===== src/rtl/fetch_pkg.sv =====
// ---------------------------------------------------------------------------
// fetch_pkg
// Shared definitions for the fetch/issue front end: opcode encodings
// (top 4 bits of every instruction word), RS unit codes, decoded
// instruction kinds, the FSM state encoding and the "value ready" tag helper.
// ---------------------------------------------------------------------------
package fetch_pkg;

  // Opcodes, inst[WORD_W-1 -: 4]
  localparam logic [3:0] OP_NOP  = 4'b0000;
  localparam logic [3:0] OP_HALT = 4'b0001;
  localparam logic [3:0] OP_ADD  = 4'b1000;
  localparam logic [3:0] OP_MUL  = 4'b1001;
  localparam logic [3:0] OP_BGT  = 4'b1010;
  localparam logic [3:0] OP_LW   = 4'b1100;
  localparam logic [3:0] OP_SW   = 4'b1101;
  localparam logic [3:0] OP_JMP  = 4'b1110;
  localparam logic [3:0] OP_MV   = 4'b1111;

  // Reservation-station unit codes carried on iss_unit
  localparam logic [2:0] UNIT_LW   = 3'd0;
  localparam logic [2:0] UNIT_SW   = 3'd1;
  localparam logic [2:0] UNIT_ADD  = 3'd2;
  localparam logic [2:0] UNIT_MUL  = 3'd3;
  localparam logic [2:0] UNIT_MV   = 3'd4;
  localparam logic [2:0] UNIT_HALT = 3'd5;

  // What the front end does with a decoded word
  typedef enum logic [1:0] {
    KIND_SKIP  = 2'd0,   // NOP and unknown opcodes
    KIND_ISSUE = 2'd1,   // ALU/MUL/LD/ST/MV/HALT go to the RS
    KIND_JMP   = 2'd2,
    KIND_BGT   = 2'd3
  } kind_e;

  typedef enum logic [2:0] {
    S_FETCH  = 3'd0,
    S_DECODE = 3'd1,
    S_ISSUE  = 3'd2,
    S_BRA_A  = 3'd3,
    S_BRA_B  = 3'd4,
    S_HALTED = 3'd5
  } state_e;

  // TAG_READY: all ones except the MSB (0x7F for an 8-bit tag).
  function automatic logic [31:0] tag_ready(input int tag_w);
    return (32'd1 << (tag_w - 1)) - 32'd1;
  endfunction

endpackage


===== src/rtl/fetch_decode.sv =====
// ---------------------------------------------------------------------------
// fetch_decode
// Purely combinational decode of one instruction word. Field positions are
// fixed to the 32-bit layout (requires WORD_W >= 32); the opcode is always
// the top 4 bits of the word.
// Ports:
//   inst    in   WORD_W  instruction word
//   kind    out  kind_e  skip / issue / jump / branch
//   unit    out  3       RS unit code (valid for KIND_ISSUE)
//   r1..r3  out  REG_W   register fields [27:22], [21:16], [15:10]
//   hasimm  out  1       immediate form (inst[0]) for ALU/MEM/MV
//   imm     out  WORD_W  sign-extended immediate (0 when not immediate form)
//   offset  out  WORD_W  sign-extended inst[27:0], jump/branch displacement
// ---------------------------------------------------------------------------
module fetch_decode
  import fetch_pkg::*;
#(
  parameter int WORD_W = 32,
  parameter int REG_W  = 6
) (
  input  logic [WORD_W-1:0] inst,
  output kind_e             kind,
  output logic [2:0]        unit,
  output logic [REG_W-1:0]  r1,
  output logic [REG_W-1:0]  r2,
  output logic [REG_W-1:0]  r3,
  output logic              hasimm,
  output logic [WORD_W-1:0] imm,
  output logic [WORD_W-1:0] offset
);

  logic [3:0] opcode;

  assign opcode = inst[WORD_W-1 -: 4];
  assign offset = WORD_W'($signed(inst[27:0]));

  always_comb begin
    // NOTE: every output gets a default before the case so that no path
    // leaves a value unassigned, which would otherwise infer a latch.
    kind   = KIND_SKIP;
    unit   = '0;
    r1     = '0;
    r2     = '0;
    r3     = '0;
    hasimm = 1'b0;
    imm    = '0;

    case (opcode)
      OP_LW:   begin kind = KIND_ISSUE; unit = UNIT_LW;   end
      OP_SW:   begin kind = KIND_ISSUE; unit = UNIT_SW;   end
      OP_ADD:  begin kind = KIND_ISSUE; unit = UNIT_ADD;  end
      OP_MUL:  begin kind = KIND_ISSUE; unit = UNIT_MUL;  end
      OP_MV:   begin kind = KIND_ISSUE; unit = UNIT_MV;   end
      OP_HALT: begin kind = KIND_ISSUE; unit = UNIT_HALT; end
      OP_JMP:  kind = KIND_JMP;
      OP_BGT:  kind = KIND_BGT;
      default: kind = KIND_SKIP;
    endcase

    if (opcode inside {OP_LW, OP_SW, OP_ADD, OP_MUL}) begin
      // The 15-bit immediate overlaps the r3 field; both are presented.
      r1     = REG_W'(inst[27:22]);
      r2     = REG_W'(inst[21:16]);
      r3     = REG_W'(inst[15:10]);
      hasimm = inst[0];
      if (inst[0]) imm = WORD_W'($signed(inst[15:1]));
    end else if (opcode == OP_MV) begin
      r1     = REG_W'(inst[27:22]);
      hasimm = inst[0];
      if (inst[0]) imm = WORD_W'($signed(inst[21:1]));
      else         r2  = REG_W'(inst[21:16]);
    end else if (opcode == OP_BGT) begin
      r1 = REG_W'(inst[27:22]);
      r2 = REG_W'(inst[21:16]);
    end
  end

endmodule


===== src/rtl/fetch_issue_unit.sv =====
// ---------------------------------------------------------------------------
// fetch_issue_unit
// Instruction fetch/issue front end between the instruction cache and the
// reservation-station complex. Fetches one line, walks it word by word
// (word 0 in the top bits of ic_line), issues ALU/MUL/LD/ST/MV/HALT over a
// valid/ready handshake, resolves JMP and BGT locally (BGT reads two
// registers through rf_addr/rf_tag/rf_val) and stops for good on HALT.
// Optional feature macro: FETCH_PERF_EN adds four saturating 32-bit
// performance counters (issues, icache wait, RS wait, taken jumps/branches).
// Ports:
//   clk, rst         clock; synchronous active-high reset
//   ic_addr          line-aligned fetch address (driven only in FETCH)
//   ic_hit, ic_line  line for ic_addr is present this cycle
//   iss_valid/ready  issue handshake; iss_unit/r1/r2/r3/hasimm/imm fields
//   rf_addr          register index for BGT operand reads
//   rf_tag, rf_val   producer tag (ready when == TAG_READY) and value
//   pc               byte address of the word under decode
//   halted           HALT issued; unit idle until rst
//   perf_*           (FETCH_PERF_EN only) event counters
// ---------------------------------------------------------------------------
module fetch_issue_unit
  import fetch_pkg::*;
#(
  parameter int WORD_W     = 32,
  parameter int LINE_WORDS = 32,
  parameter int REG_W      = 6,
  parameter int TAG_W      = 8,
  parameter logic [WORD_W-1:0] RESET_PC = '0
) (
  input  logic                         clk,
  input  logic                         rst,
  output logic [WORD_W-1:0]            ic_addr,
  input  logic                         ic_hit,
  input  logic [LINE_WORDS*WORD_W-1:0] ic_line,
  output logic                         iss_valid,
  input  logic                         iss_ready,
  output logic [2:0]                   iss_unit,
  output logic [REG_W-1:0]             iss_r1,
  output logic [REG_W-1:0]             iss_r2,
  output logic [REG_W-1:0]             iss_r3,
  output logic                         iss_hasimm,
  output logic [WORD_W-1:0]            iss_imm,
  output logic [REG_W-1:0]             rf_addr,
  input  logic [TAG_W-1:0]             rf_tag,
  input  logic [WORD_W-1:0]            rf_val,
  output logic [WORD_W-1:0]            pc,
  output logic                         halted
`ifdef FETCH_PERF_EN
  ,
  output logic [31:0]                  perf_issued,
  output logic [31:0]                  perf_stall_ic,
  output logic [31:0]                  perf_stall_rs,
  output logic [31:0]                  perf_taken
`endif
);

  localparam int WORD_BYTES = WORD_W / 8;
  localparam int LINE_BYTES = LINE_WORDS * WORD_BYTES;
  localparam int OFF_LSB    = $clog2(WORD_BYTES);
  localparam int OFF_W      = $clog2(LINE_WORDS);
  localparam logic [WORD_W-1:0] LINE_MASK  = WORD_W'(LINE_BYTES - 1);
  localparam logic [WORD_W-1:0] WORD_MASK  = WORD_W'(WORD_BYTES - 1);
  localparam logic [WORD_W-1:0] WORD_STEP  = WORD_W'(WORD_BYTES);
  localparam logic [OFF_W-1:0]  LAST_IDX   = OFF_W'(LINE_WORDS - 1);
  localparam logic [TAG_W-1:0]  TAG_READY  = TAG_W'(tag_ready(TAG_W));

  state_e             state_q, state_d;
  logic [WORD_W-1:0]  pc_d;
  logic [OFF_W-1:0]   widx_q, widx_d;
  logic [WORD_W-1:0]  line_q [LINE_WORDS];
  logic [REG_W-1:0]   br_r1_q, br_r2_q;
  logic [WORD_W-1:0]  br_off_q;
  logic [WORD_W-1:0]  a_q;

  logic load_line, load_iss, clr_iss, load_br, load_a;
  logic rf_ok, br_gt;

  logic [WORD_W-1:0] line_base, adv_pc, jmp_target, br_target;
  state_e            adv_state;

  kind_e             dec_kind;
  logic [2:0]        dec_unit;
  logic [REG_W-1:0]  dec_r1, dec_r2, dec_r3;
  logic              dec_hasimm;
  logic [WORD_W-1:0] dec_imm, dec_offset;

  fetch_decode #(.WORD_W(WORD_W), .REG_W(REG_W)) u_decode (
    .inst   (line_q[widx_q]),
    .kind   (dec_kind),
    .unit   (dec_unit),
    .r1     (dec_r1),
    .r2     (dec_r2),
    .r3     (dec_r3),
    .hasimm (dec_hasimm),
    .imm    (dec_imm),
    .offset (dec_offset)
  );

  // Targets are relative to the base of the line holding the jump/branch;
  // sub-word target bits are dropped.
  assign line_base  = pc & ~LINE_MASK;
  assign adv_pc     = pc + WORD_STEP;
  assign adv_state  = (widx_q == LAST_IDX) ? S_FETCH : S_DECODE;
  assign jmp_target = (line_base + dec_offset) & ~WORD_MASK;
  assign br_target  = (line_base + br_off_q) & ~WORD_MASK;
  assign rf_ok      = (rf_tag == TAG_READY);
  assign br_gt      = ($signed(a_q) > $signed(rf_val));

  always_comb begin
    state_d   = state_q;
    pc_d      = pc;
    widx_d    = widx_q;
    load_line = 1'b0;
    load_iss  = 1'b0;
    clr_iss   = 1'b0;
    load_br   = 1'b0;
    load_a    = 1'b0;
    ic_addr   = '0;
    iss_valid = 1'b0;
    rf_addr   = '0;
    halted    = 1'b0;

    case (state_q)
      S_FETCH: begin
        ic_addr = line_base;
        if (ic_hit) begin
          load_line = 1'b1;
          widx_d    = pc[OFF_LSB +: OFF_W];
          state_d   = S_DECODE;
        end
      end

      S_DECODE: begin
        case (dec_kind)
          KIND_ISSUE: begin
            load_iss = 1'b1;
            state_d  = S_ISSUE;
          end
          KIND_JMP: begin
            pc_d    = jmp_target;
            state_d = S_FETCH;
          end
          KIND_BGT: begin
            load_br = 1'b1;
            state_d = S_BRA_A;
          end
          default: begin
            pc_d    = adv_pc;
            widx_d  = widx_q + OFF_W'(1);
            state_d = adv_state;
          end
        endcase
      end

      S_ISSUE: begin
        iss_valid = 1'b1;
        if (iss_ready) begin
          clr_iss = 1'b1;
          if (iss_unit == UNIT_HALT) begin
            state_d = S_HALTED;
          end else begin
            pc_d    = adv_pc;
            widx_d  = widx_q + OFF_W'(1);
            state_d = adv_state;
          end
        end
      end

      S_BRA_A: begin
        rf_addr = br_r1_q;
        if (rf_ok) begin
          load_a  = 1'b1;
          state_d = S_BRA_B;
        end
      end

      S_BRA_B: begin
        rf_addr = br_r2_q;
        if (rf_ok) begin
          if (br_gt) begin
            pc_d    = br_target;
            state_d = S_FETCH;
          end else begin
            pc_d    = adv_pc;
            widx_d  = widx_q + OFF_W'(1);
            state_d = adv_state;
          end
        end
      end

      S_HALTED: halted = 1'b1;

      default: state_d = S_FETCH;
    endcase
  end

  // NOTE: the line buffer has no reset; it is always reloaded in FETCH
  // before any word of it is decoded, so clearing it would only cost logic.
  always_ff @(posedge clk) begin
    if (load_line) begin
      for (int i = 0; i < LINE_WORDS; i++) begin
        line_q[i] <= ic_line[(LINE_WORDS-1-i)*WORD_W +: WORD_W];
      end
    end
  end

  // NOTE: state uses non-blocking assignments so every register samples
  // pre-edge values regardless of statement order.
  always_ff @(posedge clk) begin
    if (rst) begin
      state_q    <= S_FETCH;
      pc         <= RESET_PC;
      widx_q     <= '0;
      iss_unit   <= '0;
      iss_r1     <= '0;
      iss_r2     <= '0;
      iss_r3     <= '0;
      iss_hasimm <= 1'b0;
      iss_imm    <= '0;
      br_r1_q    <= '0;
      br_r2_q    <= '0;
      br_off_q   <= '0;
      a_q        <= '0;
    end else begin
      state_q <= state_d;
      pc      <= pc_d;
      widx_q  <= widx_d;
      // Issue fields are held through the whole ISSUE wait and zeroed
      // on acceptance so the bus is quiet outside ISSUE.
      if (load_iss) begin
        iss_unit   <= dec_unit;
        iss_r1     <= dec_r1;
        iss_r2     <= dec_r2;
        iss_r3     <= dec_r3;
        iss_hasimm <= dec_hasimm;
        iss_imm    <= dec_imm;
      end else if (clr_iss) begin
        iss_unit   <= '0;
        iss_r1     <= '0;
        iss_r2     <= '0;
        iss_r3     <= '0;
        iss_hasimm <= 1'b0;
        iss_imm    <= '0;
      end
      if (load_br) begin
        br_r1_q  <= dec_r1;
        br_r2_q  <= dec_r2;
        br_off_q <= dec_offset;
      end
      if (load_a) a_q <= rf_val;
    end
  end

`ifdef FETCH_PERF_EN
  logic perf_take;
  assign perf_take = ((state_q == S_DECODE) && (dec_kind == KIND_JMP)) ||
                     ((state_q == S_BRA_B) && rf_ok && br_gt);

  always_ff @(posedge clk) begin
    if (rst) begin
      perf_issued   <= '0;
      perf_stall_ic <= '0;
      perf_stall_rs <= '0;
      perf_taken    <= '0;
    end else begin
      if (iss_valid && iss_ready && (perf_issued != '1))
        perf_issued <= perf_issued + 32'd1;
      if ((state_q == S_FETCH) && !ic_hit && (perf_stall_ic != '1))
        perf_stall_ic <= perf_stall_ic + 32'd1;
      if ((state_q == S_ISSUE) && !iss_ready && (perf_stall_rs != '1))
        perf_stall_rs <= perf_stall_rs + 32'd1;
      if (perf_take && (perf_taken != '1))
        perf_taken <= perf_taken + 32'd1;
    end
  end
`endif

endmodule


===== config.mk =====
export PLATFORM = asap7
export DESIGN_NAME = fetch_issue_unit
export DESIGN_NICKNAME = d
export VERILOG_FILES = /design/src/rtl/fetch_pkg.sv /design/src/rtl/fetch_decode.sv /design/src/rtl/fetch_issue_unit.sv
export SDC_FILE = /design/constraint.sdc
export NUM_CORES = 1
export LEC_CHECK = 0
export BUFFER_PORTS_ARGS = -buffer_cell BUFx2_ASAP7_75t_R
export CORE_AREA = 0.8 0.8 40.4 40.6
export CORNER = WC
export CTS_BUF_LIST = BUFx2_ASAP7_75t_R
export DETAILED_ROUTE_END_ITERATION = 8
export DIE_AREA = 0 0 41.2 41.4
export HOLD_SLACK_MARGIN = 3.0
export PLACE_DENSITY = 0.79
export SLEW_MARGIN = 20
export SYNTH_ARGS = -nofsm -noshare
export SYNTH_HDL_FRONTEND = slang
export SYNTH_SLANG_ARGS = --single-unit

===== constraint.sdc =====
# times in ps, capacitances in fF
create_clock -name clk -period 1290 [get_ports clk]
set_clock_uncertainty 5 [all_clocks]
set_input_delay 193.5 -clock clk [delete_from_list [all_inputs] [get_ports clk]]
set_output_delay 193.5 -clock clk [all_outputs]
set_load 0.5 [all_outputs]

==> metrics.csv, run 1 <==
stage,metric,value,unit
status,status,completed,
synth,yosys.area.top_type_share,40.36,%
grt,grt_pass1_wl,40990,um
grt,grt_pass1_vias,71020,
worst_setup_path,cpLargestDelayFamily,compound AO/OA/AOI/OAI gates,
synth,synth_cells,6852,
floorplanning,die_w,41.20,um
worst_setup_path,crit_path_top_delay_cell,DFFHQNx3,
worst_setup_path,critPathMaxFanout,76,
sta,period_share,88.02,%
finish,final_core_util,75.06,%
worst_setup_path,slowest_delay,142,ps
sta,rsz0062_at_grt,no,
worst_setup_path,cp.arrival,1366,ps
sta,fmax,0.8807,GHz
finish,drive_gt1_share,53.13,%
clock_tree,cts_tree,built,
flow_run,drv_cap,0,
clock_tree,cts_inserted_buffers,205,
finish,area_delta_synth_final,38.32,%
sta,max_slew_margin,0.1737,%
sta,setup_violations,0,
detailed_routing,routed_wl,35760,um
detailed_routing,initialDrtViolationCount,2760,
clock_tree,cts-root-buf,BUFx2,
finish,fin_nets,12010,
place,place_ws,204.7,ps
synth,synth_largest_area_cell,DFFHQNx1,
clock_tree,clk_latency,274,ps
finish,diodes,0,
clock_tree,htree_num_levels,4,
min_path,holdCritPathClass,input pin to flop,
synth,yosys_warnings,1,
worst_setup_path,start_kind,flop,
synth,synth.avg_cell_area,0.1244,sq um
place,io_buffer_count,1184,
pwr,peakVddDrop,2.423,mV
place,dpl.hpwl,19500,um
pwr,p_leak,14220,nW
worst_setup_path,path_common_cell,OA211x2,
sta,holdWs,23.54,ps
detailed_routing,vias,91580,
synth,synth_seq_cells,1180,
synth,yosysUniqueCellTypes,44,
floorplanning,core_area,1571,sq um
worst_setup_path,crit_required,1521,ps
sta,worst_slew_pin_slew,319.4,ps
floorplanning,num_rows,147,
clock_tree,clk_pin_slew,50,ps
sta,finalHoldViolCount,0,
detailed_routing,drc_errors,0,
sta,timing.final.max_slew_violations,0,
synth,ys_seq_area_share,40.36,%
synth,ys_top_cells_by_count,"1180 x DFFHQNx1, 1136 x AO21x1, 1105 x NOR2x1",
detailed_routing,drt_pre_antenna_iters,6,
synth,synth_most_common_cell,DFFHQNx1,
pwr,power.density,4925,nW/um^2
worst_setup_path,cp_num_buf_inv,2,
worst_setup_path,endpoint_kind,flop,
detailed_routing,viasPerCell,8.000,
sta,fin_crit,1136,ps
clock_tree,postCtsSetupRepairBufs,0,
grt,grt_util_all_layers,19.52,%
floorplanning,io_pins,1194,
worst_setup_path,crit_type,flop to flop,
detailed_routing,routedWlPerCell,3.124,um
worst_setup_path,cp_cell_sequence,BUFx6f -> BUFx3 -> NAND2x1 -> AO33x2 -> OA21x2 -> OR4x1 -> XNOR2x2 -> OA211x2 -> AO211x2 -> AO21x1 -> AO221x1 -> OA211x2 -> OA211x2 -> OA211x2,
sta,fin_setup_tns,0,ps
place,place_inst,7890,
detailed_routing,postRouteAntennaNets,0,
synth,ys.flop_type,DFFHQNx1,
synth,syn_area,852.5,sq um
place,gp_congestion,0.6225,
clock_tree,numClockSinks,1180,
finish,final_cells,11450,
sta,setup_ws,154.5,ps
synth,synth_area_leaders,"DFFHQNx1 40%, AO21x1 12%, NOR2x1 11%",
synth,async_flop_share,0,%
floorplanning,die_h,41.40,um
floorplanning,initial_core_util,54.26,%
grt,grt_max_degree,102,
clock_tree,ctsLongestPathBuffers,3,
grt,grt-ovfl-total,0,
floorplanning,die-area,1706,sq um
==> worst reg2reg max path, stage delays in order, from the launching register on <==
cell      delay [ps]
DFFHQNx3         142
BUFx6f           109
BUFx3            145
NAND2x1           43
AO33x2            73
OA21x2            44
OR4x1            107
XNOR2x2           75
OA211x2           60
AO211x2           45
AO21x1            45
AO221x1           70
OA211x2           58
OA211x2           57
OA211x2           49
==> where the power goes <==
group / internal [W] / switching [W]
registers: 0.00161 / 0.000389
logic: 0.00169 / 0.00157
clock network: 0.000185 / 0.000357
total: 0.00348 / 0.00231
==> path summary, 6_finish.rpt <==
| kind | slack [ps] | startpoint | cells past startpoint | end |
|---|---|---|---|---|
| worst max register to register | 154 | flop | 14 | pc[31] |
| worst min register to register | 80 | br_r2_q[5] | 1 | br_r2_q[5] |
| worst max-delay path | 154 | flop | 14 | pc[31] |
| worst min-delay path | 24 | ic_line[206] | 5 | line_q[25][14] |
==> layer usage <==
metal  global-route usage (%)  wire [um]  vias to the layer above
M1                          -          -                    31100
M2                      39.00       8845                    45130
M3                      38.24      16920                    12240
M4                      10.82       6791                     2945
M5                      7.836       3030                      134
M6                     0.1382        119                       24
M7                     0.1882         53                        -
==> timing repair <==
item                                   4_1_cts  5_1_grt
endpoints found under the hold margin     1068      613
hold buffers                              1649     1543
resized for setup                            0        0
==> flip-flops by register name, summed over array words and instances (netlist names), 5 cells and up, named ones only <==
name and cells:
line_q 1024, br_off_q 26, br_r1_q 6, pc 30, iss_r2 6, iss_r3 6, a_q 32, br_r2_q 6
iss_imm 21, iss_r1 6, widx_q 5
==> layout by cell type (no fill, tap or decap), drive strengths merged, types with 26 or more instances in the layout <==
cell type	n
DFFHQN	1180
NAND2	698
OA211	479
BUF	4774
AND3	83
MAJ	37
XNOR2	91
INV	577
OA21	102
OAI21	26
AO33	73
XOR2	41
NOR2	1105
OR2	74
AO221	33
OR3	247
AND2	113
AOI21	36
AO21	1136
==> stage by stage <==
step / instance area [sq um] / total power (W)
2_1_floorplan: 852.9 / 0.004094
3_3_place_gp: 914.0 / 0.004377
3_5_place_dp: 914.5 / 0.004407
4_1_cts: 1060 / 0.005178
5_1_grt: 1179 / 0.005885
6_report: 1179 / 0.005807
==> area by class of cell <==
class,count,area [sq um]
multi-input cells,4535,440.2
fillers,4980,391.8
flip-flops and latches,1180,344.2
repair buffers,4489,334.9
inverters,520,22.99
clock buffers,285,20.78
well taps,368,10.73
clock inverters,61,4.957
tie cells,9,0.3937
==> kinds of logic (layout without fill, tap and decap cells) <==
kind of cell	count (synthesis)	after routing	share of synthesized area [%]
buffers and inverters	1136	5355	7.995
AND/OR/NAND/NOR	2370	2370	24.47
flip-flops	1180	1180	40.36
XOR/XNOR	132	132	2.485
other	1	9	0.005131
AO/OA/AOI/OAI	1994	1994	24.07
adder cells (fa/ha/maj)	39	39	0.6174
(Power assumes the default switching activity.)
==> run 2: changes to the inputs <==
==> constraint.sdc (replaced) <==
# times in ps, capacitances in fF
create_clock -name clk -period 1110 [get_ports clk]
set_clock_uncertainty 5 [all_clocks]
set_input_delay 166.5 -clock clk [delete_from_list [all_inputs] [get_ports clk]]
set_output_delay 166.5 -clock clk [all_outputs]
set_load 0.5 [all_outputs]
==> metrics.csv, run 2 (synthesis gave the netlist of run 1 again) <==
stage,metric,value,unit,change
worst_setup_path,cp.arrival,1352,ps,-14 ps
floorplanning,initial_core_util,54.26,%,unchanged
sta,worst_slew_pin_slew,274.3,ps,-45.13 ps
worst_setup_path,r2r_slack,7,ps,-147 ps
floorplanning,core_area,1571,sq um,unchanged
finish,drive_gt1_share,55.14,%,+2.0 points
detailed_routing,routed_wl,38250,um,+6.9%
pwr,p_total,0.006869,W,+18%
clock_tree,numClockSinks,1180,,unchanged
clock_tree,htree_num_levels,4,,unchanged
finish,nFillCells,4416,,-11%
sta,setup_ws,7.141,ps,-147.3 ps
floorplanning,io_pins,1194,,unchanged
clock_tree,cts-root-buf,BUFx2,,
worst_setup_path,r2r_cells,14,,unchanged
finish,largest_register,line_q,,
worst_setup_path,reg2reg_to,pc[31],,
clock_tree,ctsResizeCount,0,,unchanged
worst_setup_path,crit_type,flop to flop,,
floorplanning,die_h,41.40,um,unchanged
sta,fmax,0.9067,GHz,+3.0%
floorplanning,die_w,41.20,um,unchanged
finish,fin_nets,12510,,+4.1%
place,io_buffer_count,1184,,unchanged
detailed_routing,routedWlPerCell,3.202,um,+2.5%
clock_tree,clk_pin_slew,55,ps,+5 ps
worst_setup_path,start_kind,flop,,
grt,grt_max_degree,94,,-7.8%
grt,grt_pass1_vias,70870,,-0.21%
sta,fin_setup_tns,0,ps,unchanged
status,status,"finished, violations left",,
sta,timing.final.max_slew_violations,0,,unchanged
grt,grt-ovfl-total,0,,unchanged
detailed_routing,vias,96380,,+5.2%
finish,largest_register_ffs,1024,,unchanged
finish,diodes,0,,unchanged
floorplanning,die-area,1706,sq um,unchanged
min_path,worstHoldStart,ic_line[427],,
finish,final_cells,11940,,+4.3%
sta,holdWs,-7.560,ps,-31.10 ps
clock_tree,ctsLongestPathBuffers,3,,unchanged
clock_tree,ctsHoldBuffers,1659,,+0.61%
sta,max_slew_margin,14.28,%,+14 points
clock_tree,clk_latency,277,ps,+3 ps
place,place_inst,7940,,+0.63%
pwr,peakVddDrop,2.564,mV,+5.8%
clock_tree,postCtsSetupRepairBufs,0,,unchanged
detailed_routing,initialDrtViolationCount,3326,,+21%
worst_setup_path,endpoint_kind,flop,,
finish,final_common_cell,BUFx2,,
flow_run,drv_cap,0,,unchanged
detailed_routing,m4_length,7566,um,+11%
finish,top_regs,"line_q (1024), a_q (32), pc (30)",,
grt,grt_pass1_wl,40760,um,-0.56%
worst_setup_path,crit_required,1359,ps,-162 ps
floorplanning,num_rows,147,,unchanged
clock_tree,cts_inserted_buffers,206,,+0.49%
worst_setup_path,critPathMaxFanout,50,,-34%
status,violations,hold timing,,
detailed_routing,drc_errors,0,,unchanged
min_path,holdPathStages,5,,unchanged
finish,final_cell_mix,"5193 x BUFx2, 1176 x DFFHQNx1, 1136 x AO21x1",,
sta,fin_crit,1103,ps,-32.66 ps
detailed_routing,drt_pre_antenna_iters,8,,+2
place,dpl.hpwl,19380,um,-0.59%
pwr,power.density,5663,nW/um^2,+15%
sta,period_share,99.36,%,+11 points
grt,grt_util_all_layers,19.43,%,-0.084 points
sta,rsz0062_at_grt,no,,
pwr,p_leak,14650,nW,+3.0%
detailed_routing,wl_m2,9003,um,+1.8%
sta,finalHoldViolCount,18,,+18
finish,area_delta_synth_final,42.27,%,
min_path,holdCritPathClass,input pin to flop,,
detailed_routing,postRouteAntennaNets,0,,unchanged
sta,setup_violations,0,,unchanged
min_path,holdPathEnd,line_q[18][11],,
detailed_routing,viasPerCell,8.070,,+0.87%
detailed_routing,wl_m3,17820,um,+5.3%
place,place_ws,52.20,ps,-152.5 ps
place,gp_congestion,0.6398,,+2.8%
clock_tree,cts_tree,built,,
## run 2: cell types whose count changed in the layout (fill, tap and decap cells not counted), moves of 2 or more
cell	change
BUFx16f	-7
BUFx2	+497
BUFx24	-6
BUFx3	+5
BUFx5	-4
BUFx6f	+14
CKINVDCx8	+2
INVx2	-5
INVx6	-2
## run 2: worst max-delay path by stage
| stage | from | slack (ps) | endpoint | cells after the start |
|---|---|---|---|---|
| floorplan | pc[3] | 157 | pc[31] | 15 |
| global placement | flop | 61 | pc[31] | 14 |
| detailed placement | flop | 52 | pc[31] | 14 |
| CTS | flop | 43 | pc[31] | 14 |
| global route | flop | 11 | pc[31] | 14 |
| finish | flop | 7 | pc[31] | 14 |
## run 2: worst max-delay path: stages (launching register included)
cell      delay (ps)
DFFHQNx3         164
BUFx6f            72
BUFx5             97
NAND2x1           31
AO33x2            72
OA21x2            39
OR4x1            115
OA211x2           97
OA211x2           52
AO211x2           44
AO21x1            41
AO221x1           68
OA211x2           57
OA211x2           57
OA211x2           49
## run 2: stage by stage
stage	instance area (sq um)	util [%]
4_1_cts	1067	67.89
5_1_grt	1213	77.20
2_1_floorplan	852.9	-
6_report	1213	77.20
3_3_place_gp	918.7	58.48
3_5_place_dp	919.2	58.51
## run 2: area by class of cell
type	instances	area, sq um	share of cell area (%)
multi-input cells	4535	440.2	36.30
repair buffers	4983	368.0	30.34
flip-flops and latches	1180	344.2	28.38
inverters	520	22.99	1.896
clock buffers	290	21.14	1.743
well taps	368	10.73	0.8847
clock inverters	58	5.249	0.4328
tie cells	9	0.3937	0.03246
## run 2: routing by layer
metal	part of all wire [%]	GRT usage, %	up-vias
M5	9.6	8.399	191
M6	0.35	0.01091	24
M4	20	10.43	3515
M1	-	-	32090
M7	0.15	0.06166	-
M3	47	37.47	13640
M2	24	39.49	46920
## run 2: power by group
| group | internal (W) | switching, W |
|---|---|---|
| Combinational | 0.00198 | 0.00189 |
| Sequential | 0.00187 | 0.000467 |
| Clock | 0.000220 | 0.000428 |
| Total | 0.00407 | 0.00278 |
==> run 3: changes to the inputs <==
--- a/config.mk
+++ b/config.mk
@@ -6,13 +6,13 @@
 export NUM_CORES = 1
 export LEC_CHECK = 0
 export BUFFER_PORTS_ARGS = -buffer_cell BUFx2_ASAP7_75t_R
-export CORE_AREA = 0.8 0.8 40.4 40.6
+export CORE_ASPECT_RATIO = 0.8
+export CORE_MARGIN = 0.75
+export CORE_UTILIZATION = 40
 export CORNER = WC
 export CTS_BUF_LIST = BUFx2_ASAP7_75t_R
 export DETAILED_ROUTE_END_ITERATION = 8
-export DIE_AREA = 0 0 41.2 41.4
 export HOLD_SLACK_MARGIN = 3.0
-export PLACE_DENSITY = 0.79
 export SLEW_MARGIN = 20
 export SYNTH_ARGS = -nofsm -noshare
 export SYNTH_HDL_FRONTEND = slang
==> metrics.csv, run 3 (synthesis gave the netlist of run 1 again) <==
stage,metric,value,unit,change
detailed_routing,initialDrtViolationCount,2308,,-31%
finish,diodes,0,,unchanged
clock_tree,htree_num_levels,4,,unchanged
sta,timing.final.max_slew_violations,0,,unchanged
finish,top_regs,"line_q (1024), a_q (32), pc (30)",,
clock_tree,cts_tree,built,,
floorplanning,die_w,53.11,um,+29%
detailed_routing,drc_errors,0,,unchanged
place,place_ws,49.29,ps,-2.905 ps
place,gp_congestion,0.6197,,-3.1%
finish,fin_nets,12540,,+0.30%
clock_tree,clk_pin_slew,48,ps,-7 ps
sta,fin_setup_tns,0,ps,unchanged
worst_setup_path,cp_cell_sequence,BUFx6f -> BUFx5 -> BUFx6f -> BUFx5 -> NAND2x1 -> OA211x2 -> OR3x1 -> AND3x1 -> OR3x1 -> OA21x2 -> AND2x2 -> AO21x1 -> AO222x2 -> OA211x2,,
finish,final_cell_mix,"5228 x BUFx2, 1176 x DFFHQNx1, 1136 x AO21x1",,
detailed_routing,postRouteAntennaNets,0,,unchanged
status,status,completed,,
floorplanning,io_pins,1194,,unchanged
grt,grt_pass1_wl,40680,um,-0.18%
finish,largest_register_ffs,1024,,unchanged
worst_setup_path,start_kind,flop,,
sta,fmax,0.9226,GHz,+1.7%
worst_setup_path,cp_num_buf_inv,4,,+2
finish,area_delta_synth_final,43.16,%,
clock_tree,cts_inserted_buffers,215,,+4.4%
finish,postLayoutCellArea,1220,sq um,+0.63%
place,dpl.hpwl,20990,um,+8.3%
min_path,holdCritPathClass,input pin to flop,,
worst_setup_path,slowest_delay,124,ps,-40 ps
worst_setup_path,crit_required,1323,ps,-36 ps
floorplanning,initial_core_util,40.28,%,-14 points
place,placed_cell_area,919.8,sq um,about the same
place,io_buffer_count,1184,,unchanged
finish,final_common_cell,BUFx2,,
finish,drive_gt1_share,55.28,%,+0.14 points
finish,largest_register,line_q,,
worst_setup_path,crit_path_top_delay_cell,DFFHQNx3,,
detailed_routing,vias,86030,,-11%
worst_setup_path,endpoint_kind,flop,,
grt,grt_util_all_layers,14.59,%,-4.8 points
detailed_routing,drt_pre_antenna_iters,5,,-3
detailed_routing,viasPerCell,7.128,,-12%
floorplanning,num_rows,152,,+3.4%
flow_run,drv_cap,0,,unchanged
floorplanning,die_h,42.79,um,+3.4%
pwr,peakVddDrop,2.075,mV,-19%
sta,worst_slew_pin_slew,277.5,ps,+3.143 ps
grt,grt-ovfl-total,0,,unchanged
sta,setup_ws,26.09,ps,+18.94 ps
pwr,p_leak,14790,nW,+0.99%
clock_tree,ctsLongestPathBuffers,4,,+1
worst_setup_path,cpLargestDelayFamily,buffers and inverters,,
worst_setup_path,cp.arrival,1297,ps,-55 ps
pwr,p_total,0.006606,W,-3.8%
detailed_routing,routedWlPerCell,2.673,um,-17%
floorplanning,die-area,2273,sq um,+33%
sta,setup_violations,0,,unchanged
sta,rsz0062_at_grt,no,,
sta,period_share,97.65,%,-1.7 points
detailed_routing,routed_wl,32260,um,-16%
sta,max_slew_margin,13.29,%,-0.98 points
worst_setup_path,crit_type,flop to flop,,
worst_setup_path,critPathMaxFanout,77,,+54%
sta,fin_crit,1084,ps,-18.94 ps
clock_tree,postCtsSetupRepairBufs,0,,unchanged
clock_tree,cts-root-buf,BUFx2,,
pwr,power.density,5413,nW/um^2,-4.4%
grt,grt_pass1_vias,66970,,-5.5%
sta,finalHoldViolCount,0,,-18
clock_tree,clk_latency,263,ps,-14 ps
grt,grt_max_degree,103,,+9.6%
clock_tree,numClockSinks,1180,,unchanged
floorplanning,core_area,2116,sq um,+35%
sta,holdWs,11.09,ps,+18.65 ps
[run 3: where the power goes]
part	internal, W	switching (W)
sequential	0.00187	0.000402
clock	0.000222	0.000389
combinational	0.00201	0.00170
total	0.00410	0.00249
[run 3: layer usage]
| metal | wire length (um) | GRT usage [%] | vias up |
|---|---|---|---|
| M1 | - | - | 32170 |
| M2 | 10790 | 33.79 | 45120 |
| M3 | 15160 | 27.22 | 7359 |
| M4 | 4755 | 6.379 | 1324 |
| M5 | 1502 | 4.350 | 45 |
| M6 | 45 | 0.1946 | 18 |
| M7 | 9 | 0 | - |
[run 3: path summary, 6_finish.rpt]
path                      from            end  slack, ps  cells after the start
setup reg to reg          flop          pc[5]         26                     14
setup / recovery          flop          pc[5]         26                     14
hold / removal    ic_line[782]  line_q[7][14]         11                      5
hold reg to reg     br_r2_q[2]     br_r2_q[2]         79                      1
[run 3: layout make-up]
class                      count  area [sq um]
fill                       10210         896.0
clock buffer                 305         22.23
tie                            9        0.3937
sequential                  1180         344.2
timing repair buffer        5012         374.0
clock inverter                51         3.135
tap                          458         13.36
multi-input combinational   4535         440.2
inverter                     520         22.98
[run 3: tightest hold or removal path: cells and delay by family]
family,cells,cell delay (ps)
buf+inv,4,107
compound gates,1,32
[run 3: what timing repair did]
item	in CTS	in global routing
gates resized for setup	0	2
hold buffers	1674	2012
setup endpoints to repair	0	1
endpoints found under the hold margin	1062	1073
[run 3: through the flow]
step	utilization, %	cells
after global routing	57.67	12070
after global placement	43.45	8006
after CTS	50.42	10040
after floorplan	-	6860
final	57.67	12070
after detailed placement	43.46	8008
